==> src/rtl/clock_time_counter.sv <==
// Timekeeping core of the digital clock: edge-detects the seconds-enable level,
// keeps a 24-hour hh:mm:ss time in BCD and lets hours/minutes be set via buttons.
module clock_time_counter #(
    parameter bit BOTH_EDGES = 1'b0
) (
    input  logic       ck,
    input  logic       reset,
    input  logic       hit,
    input  logic       mode_btn,
    input  logic       inc_btn,
    output logic [1:0] h_tens,
    output logic [3:0] h_ones,
    output logic [2:0] m_tens,
    output logic [3:0] m_ones,
    output logic [2:0] s_tens,
    output logic [3:0] s_ones,
    output logic [1:0] field_sel,
    output logic       sec_tick
);

    typedef enum logic [1:0] {
        RUN         = 2'b00,
        SET_HOURS   = 2'b01,
        SET_MINUTES = 2'b10
    } mode_e;

    mode_e      state_q;
    logic       hit_q;
    logic [1:0] h_tens_q, h_tens_d;
    logic [3:0] h_ones_q, h_ones_d;
    logic [2:0] m_tens_q, m_tens_d;
    logic [3:0] m_ones_q, m_ones_d;
    logic [2:0] s_tens_q, s_tens_d;
    logic [3:0] s_ones_q, s_ones_d;
    logic       sec_tick_q, sec_tick_d;

    logic tick;
    logic sec_wrap, min_wrap;
    logic sec_clr, sec_adv, min_adv, hr_adv;

    // hit_q keeps following hit in every state, so leaving a SET state never
    // sees a stale level and fabricates a tick.
    assign tick = BOTH_EDGES ? (hit ^ hit_q) : (hit & ~hit_q);

    assign sec_wrap = (s_tens_q == 3'd5) && (s_ones_q == 4'd9);
    assign min_wrap = (m_tens_q == 3'd5) && (m_ones_q == 4'd9);

    // A mode press always wins: it swallows a same-cycle tick or increment.
    assign sec_clr = (state_q == RUN) && mode_btn;
    assign sec_adv = (state_q == RUN) && !mode_btn && tick;
    assign min_adv = (sec_adv && sec_wrap) ||
                     ((state_q == SET_MINUTES) && !mode_btn && inc_btn);
    assign hr_adv  = (sec_adv && sec_wrap && min_wrap) ||
                     ((state_q == SET_HOURS) && !mode_btn && inc_btn);

    always_comb begin
        // NOTE: every target gets a default first so no latch is inferred.
        h_tens_d   = h_tens_q;
        h_ones_d   = h_ones_q;
        m_tens_d   = m_tens_q;
        m_ones_d   = m_ones_q;
        s_tens_d   = s_tens_q;
        s_ones_d   = s_ones_q;
        sec_tick_d = sec_adv;

        if (sec_clr) begin
            s_tens_d = 3'd0;
            s_ones_d = 4'd0;
        end else if (sec_adv) begin
            if (s_ones_q == 4'd9) begin
                s_ones_d = 4'd0;
                s_tens_d = (s_tens_q == 3'd5) ? 3'd0 : s_tens_q + 3'd1;
            end else begin
                s_ones_d = s_ones_q + 4'd1;
            end
        end

        // Minutes wrap 59 -> 00 on their own; the carry into hours is hr_adv.
        if (min_adv) begin
            if (m_ones_q == 4'd9) begin
                m_ones_d = 4'd0;
                m_tens_d = (m_tens_q == 3'd5) ? 3'd0 : m_tens_q + 3'd1;
            end else begin
                m_ones_d = m_ones_q + 4'd1;
            end
        end

        if (hr_adv) begin
            if ((h_tens_q == 2'd2) && (h_ones_q == 4'd3)) begin
                h_tens_d = 2'd0;
                h_ones_d = 4'd0;
            end else if (h_ones_q == 4'd9) begin
                h_ones_d = 4'd0;
                h_tens_d = h_tens_q + 2'd1;
            end else begin
                h_ones_d = h_ones_q + 4'd1;
            end
        end
    end

    // NOTE: sequential state is written only with non-blocking assignments.
    always_ff @(posedge ck or posedge reset) begin
        if (reset) begin
            hit_q      <= 1'b0;
            h_tens_q   <= 2'd0;
            h_ones_q   <= 4'd0;
            m_tens_q   <= 3'd0;
            m_ones_q   <= 4'd0;
            s_tens_q   <= 3'd0;
            s_ones_q   <= 4'd0;
            sec_tick_q <= 1'b0;
        end else begin
            hit_q      <= hit;
            h_tens_q   <= h_tens_d;
            h_ones_q   <= h_ones_d;
            m_tens_q   <= m_tens_d;
            m_ones_q   <= m_ones_d;
            s_tens_q   <= s_tens_d;
            s_ones_q   <= s_ones_d;
            sec_tick_q <= sec_tick_d;
        end
    end

    always_ff @(posedge ck or posedge reset) begin
        if (reset) begin
            state_q <= RUN;
        end else if (mode_btn) begin
            case (state_q)
                RUN:         state_q <= SET_HOURS;
                SET_HOURS:   state_q <= SET_MINUTES;
                SET_MINUTES: state_q <= RUN;
                default:     state_q <= RUN;
            endcase
        end
    end

    assign h_tens    = h_tens_q;
    assign h_ones    = h_ones_q;
    assign m_tens    = m_tens_q;
    assign m_ones    = m_ones_q;
    assign s_tens    = s_tens_q;
    assign s_ones    = s_ones_q;
    assign field_sel = state_q;
    assign sec_tick  = sec_tick_q;

endmodule

==> config.mk <==
export PLATFORM = asap7
export DESIGN_NAME = clock_time_counter
export DESIGN_NICKNAME = d
export VERILOG_FILES = /design/src/rtl/clock_time_counter.sv
export SDC_FILE = /design/constraint.sdc
export NUM_CORES = 1
export LEC_CHECK = 0
export ABC_CLOCK_PERIOD_IN_PS = 390
export BUFFER_PORTS_ARGS = -buffer_cell BUFx2_ASAP7_75t_R
export CORE_UTILIZATION = 60
export CORNER = BC
export DETAILED_ROUTE_END_ITERATION = 16
export PLACE_DENSITY = 0.86
export SKIP_CTS_REPAIR_TIMING = 1
export SLEW_MARGIN = 20
export SYNTH_ARGS = -nofsm -noshare
export SYNTH_HDL_FRONTEND = slang
export SYNTH_SLANG_ARGS = --single-unit
==> constraint.sdc <==
# times in ps, capacitances in fF
create_clock -name ck -period 390 [get_ports ck]
set_input_delay 39 -clock ck [delete_from_list [all_inputs] [get_ports ck]]
set_output_delay 39 -clock ck [all_outputs]
set_load 2 [all_outputs]
==> results of run 1 <==
[synth_stat cells, drive strengths merged]
library cell	number	share of area, %
AND2	4	1.8
AND3	9	4.0
AND4	9	4.7
AND5	1	0.59
AO21	12	5.5
AO32	1	0.59
AOI21	4	2.4
AOI211	1	0.88
BUF	3	1.5
DFFASRHQN	24	46
INV	27	6.3
NAND2	6	2.9
NOR2	5	2.2
NOR3	2	1.6
OA21	4	2.1
OA211	2	1.2
OA31	1	1.1
OAI21	3	1.8
OAI22	1	0.74
OR2	3	1.3
OR3	9	4.0
OR4	6	3.1
OR5	2	1.2
TIEHI	1	0.22
XNOR2	3	2.4
[how the worst max path moves through the flow]
stage,slack (ps),from,cells after the start,to
2_1_floorplan,182,field_sel[1],8,h_tens[1]
3_3_place_gp,173,field_sel[1],7,h_ones[3]
4_1_cts,164,field_sel[1],7,h_ones[3]
6_report,162,field_sel[1],7,h_ones[3]
5_1_grt,157,field_sel[1],7,h_ones[3]
3_5_place_dp,169,field_sel[1],7,h_ones[3]
[per-stage QoR]
step / util, % / cells / area (µm²) / worst slack, ps / hold WS [ps]
5_1_grt: 78.2 / 234 / 24.0 / 157 / 8.11
3_3_place_gp: 77.3 / 230 / 23.7 / 173 / 41.4
6_report: 78.2 / 234 / 24.0 / 162 / 10.6
2_1_floorplan: - / 166 / 20.8 / 182 / 29.0
3_5_place_dp: 77.3 / 230 / 23.7 / 169 / 41.7
4_1_cts: 78.0 / 233 / 23.9 / 164 / 0.567
[logic make-up after synthesis]
family                 count (synthesis)  share of synthesized area, %
buffers and inverters                 30                          7.80
flip-flops                            24                          45.9
XOR/XNOR                               3                          2.43
AND/OR/NAND/NOR                       56                          27.4
AO/OA/AOI/OAI                         29                          16.2
other                                  1                         0.221
[routing by layer]
| metal | part of all wire [%] | routed length [µm] |
|---|---|---|
| M2 | 34 | 124 |
| M3 | 51 | 183 |
| M4 | 10 | 36 |
| M5 | 4.4 | 16 |
| M6 | 0 | 0 |
| M7 | 0 | 0 |
[registers in the layout, indices dropped and copies added (netlist names)]
signal,count
m_tens,3
hit_q,1
field_sel,2
s_ones,4
h_ones,4
sec_tick,1
h_tens,2
s_tens,3
m_ones,4
[worst register-to-register path, delay by kind of cell, from the launching register on]
family                 cells  stage delay (ps)
AND/OR/NAND/NOR            5              120
flip-flops                 1               57
AO/OA/AOI/OAI              1               29
buffers and inverters      1                9
[cell type report]
type	count	share of cell area, %
Sequential cell	24	38.0
Multi-Input combinational cell	88	38.1
Tap cell	40	4.87
Timing Repair Buffer	28	8.52
Clock buffer	3	0.913
Inverter	27	5.23
Tie cell	24	4.38
[power by group]
| part | internal [mW] | total (mW) | leakage, nW | switching [mW] |
|---|---|---|---|---|
| clock network | 0.0106 | 0.0359 | 0.130 | 0.0254 |
| logic | 0.0902 | 0.192 | 8.77 | 0.101 |
| registers | 0.124 | 0.171 | 2.70 | 0.0467 |
==> flow_metrics.py, run 1 <==
metrics = {
    "run_status": {
        "status": "finished clean",
    },
    "grt": {
        "grt_pass1_vias": 1394,
        "grt_use_m4_pct": 2.38,
        "overflow": 0,
        "grt_max_degree": 25,
        "grt-busiest-layer": "M2",
        "grt_pass1_wl_um": 617,
        "grt.m3_usage_pct": 16.3,
        "grt_use_total_pct": 7.93,
        "m2_usage_pct": 17.2,
    },
    "floorplan": {
        "core-area_um2": 30.6,
        "initial_core_util_pct": 64.7,
        "io-pin-count": 28,
        "rows": 20,
        "die_height_um": 7.75,
        "die_x_um": 7.75,
        "dieArea_um2": 60.0,
    },
    "clock_tree": {
        "cts_buffers": 3,
        "cts_tree": "built",
        "cts.sinks": 24,
        "clockRootBuffer": "BUFx2",
        "clk_path_buf_depth": 2,
        "clkTransAtPathRegs_ps": 27,
        "worstSkewPairLatency_ps": 35,
        "htreeDepth": 1,
    },
    "critical_path": {
        "path_max_fanout": 11,
        "r2r-end": "h_ones[3]",
        "setup.worst_path.class": "flip-flop to flip-flop",
        "path_cells": "AND4x2 -> NAND2x2 -> INVx5 -> AND4x1 -> AO21x2 -> AND5x1 -> OR3x1",
        "reg2reg_from": "field_sel[1]",
        "crit_required_ps": 413,
        "crit_arrival_ps": 250,
        "cpMaxStageDelayCell": "DFFASRHQNx1",
        "rrSetupSlack_ps": 162,
        "r2r_cells": 7,
        "max_stage_delay_ps": 57,
        "path_buf_inv": 1,
        "crit_family": "simple AND/OR/NAND/NOR gates",
        "worstSetupEndpointType": "flip-flop",
        "cp-start-kind": "flip-flop",
    },
    "yosys": {
        "synth.avg_cell_area_um2": 0.139,
        "synth-seq-area-share_pct": 45.9,
        "ys_ff_latch": 24,
        "synth_area_um2": 19.8,
        "yosys_warnings": 1,
        "synthDistinctLibCells": 32,
        "synth_cells": 143,
    },
    "cells_and_area": {
        "diodes": 0,
        "syn_to_final_growth_pct": 20.9,
        "multi_input_area_um2": 9.13,
        "drive_gt1_share_pct": 28.9,
        "mostFrequentLayoutCells": "BUFx2, INVx1, DFFASRHQNx1, TIEHIx1",
        "nFillCells": 155,
        "ff_latch_area_um2": 9.10,
        "num-nets-final": 201,
        "final_common_cell": "BUFx2",
    },
    "sta": {
        "rsz0062_at_grt": "no",
        "hold_viol": 0,
        "finalSetupViolCount": 0,
        "worst_pin_slew_ps": 144,
        "max_clock_freq_ghz": 4.39,
        "fin_tns_setup_ps": 0,
        "fin_crit_sh_pct": 58.4,
        "max_slew_margin_pct": 55.1,
        "drv_slew": 0,
        "clock_skew_ps": 3.14,
        "period_needed_ps": 228,
    },
    "pwr": {
        "power_mw": 0.398,
        "irDropWorstVdd_mv": 8.39,
        "leakage_nw": 11.6,
        "power.density_nw_per_um2": 16600,
    },
    "placement": {
        "dp_hpwl_um": 283,
        "portBuffers": 27,
        "gp_congestion": 0.524,
    },
    "min_path": {
        "worstHoldStart": "mode_btn",
        "hold_depth": 2,
        "min_to": "field_sel[0]",
        "hp-class": "input port to flip-flop",
    },
    "drt": {
        "postRouteAntennaNets": 0,
        "via_per_inst": 6.29,
        "wirelength_um": 360,
        "drc": 0,
        "first_iter_violations": 44,
        "firstDrtPassIters": 3,
        "vias": 1472,
        "wl_per_cell_um": 1.54,
    },
    "job": {
        "maxCapViolCount": 0,
    },
}
(Power assumes the default switching activity.)
==> run 2, diff against run 1 <==
- ABC_CLOCK_PERIOD_IN_PS: 390 -> 210
- CORE_UTILIZATION: 60 -> 56
- PLACE_DENSITY: 0.86 -> 0.81
- clock period: 390 -> 210 ps (I/O delays scaled with it)
==> run 2 against run 1 <==
Compared with the run above:
- clock skew increased by 0.37 ps
- combinational power rose by 120%
- worst hold slack worse by 7.8 ps
- final cell count is 8.1% higher
- critical path type unchanged
- largest cell class unchanged
- highest routed layer unchanged
==> flow_metrics.py, run 2 (synthesis gave the netlist of run 1 again) <==
metrics = {
    "pwr": {
        "switching_share_pct": 41.9,
        "pwr-share-seq_pct": 36.1,
        "p_int_mw": 0.473,
        "combPwrFrac_pct": 52.6,
        "irDropWorstVdd_mv": 22.3,
        "power.density_nw_per_um2": 31700,
        "clockPowerShare_pct": 11.2,
        "power_mw": 0.815,
        "switching_power_mw": 0.342,
        "leakage_nw": 13.5,
    },
    "cells_and_area": {
        "final_common_cell": "BUFx2",
        "num-nets-final": 217,
        "drive_gt1_share_pct": 35.1,
        "diodes": 0,
        "syn_to_final_growth_pct": 29.7,
        "finalNonFillerCells": 253,
        "final_util_pct": 77.0,
        "mostFrequentLayoutCells": "BUFx2, INVx1, DFFASRHQNx1, TIEHIx1, BUFx3",
    },
    "critical_path": {
        "crit_top_cell": "AND4x1",
        "max_stage_delay_ps": 56,
        "cp-start-kind": "flip-flop",
        "setup.worst_path.class": "flip-flop to flip-flop",
        "path_cells": "BUFx3 -> AND4x1 -> AND4x1 -> AO21x2 -> AND5x1 -> OR3x1",
        "rrSetupSlack_ps": 5,
        "cpMaxStageDelayCell": "DFFASRHQNx1",
        "crit_arrival_ps": 231,
        "critPathLaunch": "s_ones[1]",
        "r2r-end": "h_ones[3]",
        "worstSetupEndpointType": "flip-flop",
        "crit_required_ps": 236,
        "path_max_fanout": 9,
        "r2r_cells": 6,
        "reg2reg_from": "s_ones[1]",
    },
    "sta": {
        "hold_viol": 0,
        "fin_crit_sh_pct": 97.7,
        "clock_skew_ps": 3.50,
        "rsz0062_at_grt": "no",
        "drv_slew": 0,
        "max_clock_freq_ghz": 4.87,
        "worst_pin_slew_ps": 150,
        "period_needed_ps": 205,
        "fin_tns_setup_ps": 0,
        "max_slew_margin_pct": 53.1,
        "finalSetupViolCount": 0,
    },
    "drt": {
        "postRouteAntennaNets": 0,
        "firstDrtPassIters": 4,
        "vias": 1560,
        "wl_per_cell_um": 1.53,
        "via_per_inst": 6.17,
        "wirelength_um": 387,
        "drc": 0,
        "first_iter_violations": 7,
    },
    "floorplan": {
        "dieArea_um2": 63.2,
        "die_height_um": 7.95,
        "core-area_um2": 33.4,
        "io-pin-count": 28,
        "rows": 21,
        "initial_core_util_pct": 59.4,
        "die_x_um": 7.95,
    },
    "grt": {
        "grt_use_total_pct": 8.21,
        "overflow": 0,
        "grt_pass1_wl_um": 652,
        "grt_max_degree": 25,
        "grt_pass1_vias": 1480,
    },
    "min_path": {
        "hold_depth": 3,
        "worstHoldStart": "mode_btn",
        "min_to": "field_sel[0]",
        "hp-class": "input port to flip-flop",
    },
    "run_status": {
        "status": "finished clean",
    },
    "clock_tree": {
        "worstSkewPairLatency_ps": 36,
        "clk_path_buf_depth": 2,
        "cts.sinks": 24,
        "cts_buffers": 3,
        "cts_tree": "built",
        "clockRootBuffer": "BUFx2",
        "htreeDepth": 1,
        "clkTransAtPathRegs_ps": 28,
    },
    "placement": {
        "portBuffers": 27,
        "dpl.cell_count": 244,
        "gp_congestion": 0.557,
        "dp_hpwl_um": 302,
    },
    "job": {
        "maxCapViolCount": 0,
    },
}
==> run 2: routing by layer <==
layer  routed length, µm  up-vias  global-route usage, %
M3                   200       99                   16.9
M5                    15        0                   2.69
M4                    37       18                   2.46
M2                   134      840                   18.1
M1                     -      603                      -
M7                     0        -                      0
M6                     0        0                      0
==> run 2: stage by stage <==
stage          hold slack (ps)  area [µm²]  worst slack, ps
2_1_floorplan             11.0        20.8             2.39
3_3_place_gp              23.7        24.8             13.6
3_5_place_dp              23.4        24.8             9.49
4_1_cts                  -17.9        25.2             6.72
5_1_grt                   1.89        25.7            0.362
6_report                  2.80        25.7             4.83
==> run 2: power groups by stage <==
stage	Clock (mW)	Combinational (mW)	Sequential (mW)
floorplan	0	0.292	0.298
global placement	0	0.410	0.296
detailed placement	0	0.417	0.299
CTS	0.0922	0.419	0.294
global route	0.0964	0.448	0.300
finish	0.0917	0.429	0.294
==> run 2: layout make-up <==
cell class	instances	area, µm²
Sequential cell	24	9.10
Fill cell	177	7.68
Multi-Input combinational cell	88	9.26
Inverter	27	1.25
Tie cell	24	1.05
Tap cell	42	1.22
Timing Repair Buffer	44	3.41
Clock buffer	4	0.394
==> run 2: worst max path at each step <==
| stage | endpoint | depth (start not counted) |
|---|---|---|
| finish | h_ones[3] | 6 |
| global route | m_ones[3] | 7 |
| CTS | m_tens[1] | 6 |
| detailed placement | h_ones[3] | 7 |
| global placement | h_ones[3] | 7 |
| floorplan | h_tens[1] | 8 |
==> run 2: worst max-delay path, delay by kind of cell (launching register included) <==
kind / cells / cell delay (ps)
buffers and inverters: 1 / 18
and+or+nand+nor: 4 / 94
DFF: 1 / 56
AOI/OAI and AO/OA: 1 / 26
==> run 3, diff against run 2 <==
--- a/config.mk
+++ b/config.mk
@@ -6,7 +6,8 @@
 export NUM_CORES = 1
 export LEC_CHECK = 0
+export ABC_AREA = 1
 export ABC_CLOCK_PERIOD_IN_PS = 210
 export BUFFER_PORTS_ARGS = -buffer_cell BUFx2_ASAP7_75t_R
-export CORE_UTILIZATION = 56
+export CORE_UTILIZATION = 57
 export CORNER = BC
 export DETAILED_ROUTE_END_ITERATION = 16
==> constraint.sdc (replaced) <==
# times in ps, capacitances in fF
create_clock -name ck -period 210 [get_ports ck]
set_input_delay 10.5 -clock ck [delete_from_list [all_inputs] [get_ports ck]]
set_output_delay 10.5 -clock ck [all_outputs]
set_load 2 [all_outputs]
==> run 3 against run 2 <==
Compared with the run above:
- register-to-register slack improved by 7 ps
- synthesized area increased by 16%
- critical path depth increased by 1
- die area increased by 10%
- utilization decreased by 6.0 points
- maximum frequency increased by 3.3%
- global-route usage decreased by 0.93 points
- largest cell class unchanged
- combinational power increased by 1%
- design area increased by 8.5%
- sequential power increased by 2%
- final cell count increased by 9.5%
- worst setup slack improved by 6.6 ps
==> flow_metrics.py, run 3 <==
metrics = {
    "run_status": {
        "status": "finished clean",
    },
    "clock_tree": {
        "cts_tree": "built",
        "cts_buffers": 3,
        "worstSkewPairLatency_ps": 36,
        "clk_path_buf_depth": 2,
        "cts.sinks": 24,
        "clkTransAtPathRegs_ps": 29,
        "htreeDepth": 1,
        "clockRootBuffer": "BUFx2",
    },
    "drt": {
        "drc": 0,
        "via_per_inst": 5.69,
        "m2_length_um": 140,
        "wirelength_um": 382,
        "m3_length_um": 198,
        "postRouteAntennaNets": 0,
        "top_layer": "M5",
        "vias": 1576,
        "firstDrtPassIters": 4,
        "wl_m4_um": 27,
        "wl_per_cell_um": 1.38,
        "first_iter_violations": 16,
    },
    "sta": {
        "max_clock_freq_ghz": 5.04,
        "period_needed_ps": 199,
        "fin_tns_setup_ps": 0,
        "rsz0062_at_grt": "no",
        "max_slew_margin_pct": 54.4,
        "hold_slack_ps": 5.29,
        "clock_skew_ps": 3.14,
        "worst_pin_slew_ps": 146,
        "hold_viol": 0,
        "drv_slew": 0,
        "finalSetupViolCount": 0,
        "fin_crit_sh_pct": 94.5,
    },
    "critical_path": {
        "rrSetupSlack_ps": 11,
        "worstSetupEndpointType": "flip-flop",
        "r2r_cells": 7,
        "crit_arrival_ps": 222,
        "cp-start-kind": "flip-flop",
        "path_cells": "NOR2x1 -> NAND2x2 -> NOR2x2 -> AO21x1 -> NAND2x2 -> INVx2 -> OAI21x1",
        "max_stage_delay_ps": 59,
        "crit_top_cell": "NAND2x2",
        "r2r-end": "m_tens[2]",
        "path_max_fanout": 8,
        "setup.worst_path.class": "flip-flop to flip-flop",
        "path_buf_inv": 1,
        "crit_family": "simple AND/OR/NAND/NOR gates",
        "cpMaxStageDelayCell": "DFFASRHQNx1",
        "reg2reg_from": "s_ones[0]",
        "crit_required_ps": 233,
    },
    "yosys": {
        "yosys.area.top_type": "DFFASRHQNx1",
        "synth_area_um2": 22.9,
        "ys_top_cells_by_count": "INVx1, DFFASRHQNx1, NAND2x1, NOR2x1, AO21x1",
        "synth_cells": 172,
        "synth-seq-area-share_pct": 39.6,
        "synthDistinctLibCells": 27,
        "ys_ff_latch": 24,
        "ys.flop_type": "DFFASRHQNx1",
        "synth.avg_cell_area_um2": 0.133,
        "async_reset_ff_share_pct": 100,
        "yosys-top-cells-area": "DFFASRHQNx1, NAND2x1, NOR2x1",
        "yosys_warnings": 1,
        "synth_top_area_share_pct": 39.6,
        "yosysMostFrequentCell": "INVx1",
    },
    "pwr": {
        "leakage_nw": 14.5,
        "power_mw": 0.828,
        "irDropWorstVdd_mv": 11.8,
        "power.density_nw_per_um2": 29700,
    },
    "cells_and_area": {
        "diodes": 0,
        "final_common_cell": "BUFx2",
        "mostFrequentLayoutCells": "BUFx2, INVx1, DFFASRHQNx1, TIEHIx1",
        "num-nets-final": 237,
        "final_util_pct": 71.0,
        "syn_to_final_growth_pct": 21.4,
        "final_area_um2": 27.9,
        "drive_gt1_share_pct": 29.0,
        "nFillCells": 189,
    },
    "floorplan": {
        "dieArea_um2": 69.6,
        "initial_core_util_pct": 58.5,
        "rows": 23,
        "die_height_um": 8.35,
        "core-area_um2": 39.2,
        "io-pin-count": 28,
        "die_x_um": 8.35,
    },
    "placement": {
        "placedInstanceArea_um2": 27.2,
        "dp_hpwl_um": 319,
        "gp_congestion": 0.521,
        "portBuffers": 27,
    },
    "grt": {
        "grt_use_total_pct": 7.28,
        "grt_max_degree": 25,
        "overflow": 0,
        "grt_pass1_wl_um": 645,
        "grt_pass1_vias": 1535,
    },
    "min_path": {
        "worstHoldStart": "mode_btn",
        "min_to": "field_sel[1]",
        "hold_depth": 3,
        "hp-class": "input port to flip-flop",
    },
    "job": {
        "maxCapViolCount": 0,
    },
}
==> run 3: how the worst max path moves through the flow <==
stage,from,endpoint,slack [ps],cells after the start
2_1_floorplan,m_ones[0],h_ones[0],35,6
3_3_place_gp,s_ones[0],m_tens[2],22,7
3_5_place_dp,s_ones[0],m_tens[2],17,7
4_1_cts,s_ones[0],m_tens[2],12,7
5_1_grt,s_ones[0],m_tens[2],6,7
6_report,s_ones[0],m_tens[2],11,7
==> run 3: worst register-to-register path: stages (launching register included) <==
cell,delay [ps]
DFFASRHQNx1,59
NOR2x1,20
NAND2x2,17
NOR2x2,10
AO21x1,39
NAND2x2,22
INVx2,9
OAI21x1,10
==> run 3: cell type report <==
type,count,area [µm²],share of cell area [%]
clock buffers,4,0.394,1.41
inverters,34,1.60,5.76
multi-input cells,109,11.7,41.9
flip-flops and latches,24,9.10,32.7
well taps,46,1.34,4.81
tie cells,24,1.05,3.77
repair buffers,36,2.70,9.68
==> run 3: routing by layer <==
| metal | vias to the layer above | track usage (%) |
|---|---|---|
| M1 | 627 | - |
| M2 | 850 | 14.7 |
| M3 | 78 | 16.4 |
| M4 | 21 | 1.63 |
| M5 | 0 | 2.54 |
| M6 | 0 | 0 |
| M7 | - | 0 |
==> run 3: cell families (layout without fill, tap and decap cells) <==
logic type / Yosys count / count (layout) / share of synthesized area (%)
AOI/OAI and AO/OA: 35 / 35 / 15.6
buffers and inverters: 38 / 74 / 9.28
xor gates and xnor gates: 8 / 8 / 5.65
other: 1 / 24 / 0.191
DFF: 24 / 24 / 39.6
and+or+nand+nor: 66 / 66 / 29.7
==> run 3: through the flow <==
stage / worst slack (ps) / std cells
floorplan: 35.0 / 195
global placement: 22.3 / 269
detailed placement: 17.0 / 269
CTS: 11.7 / 273
global route: 5.72 / 277
finish: 11.5 / 277
==> run 3: report_power, final <==
group,internal [mW],switching [mW],total (mW)
sequential,0.221,0.0791,0.300
clock,0.0410,0.0521,0.0931
combinational,0.208,0.227,0.435
total,0.470,0.359,0.828
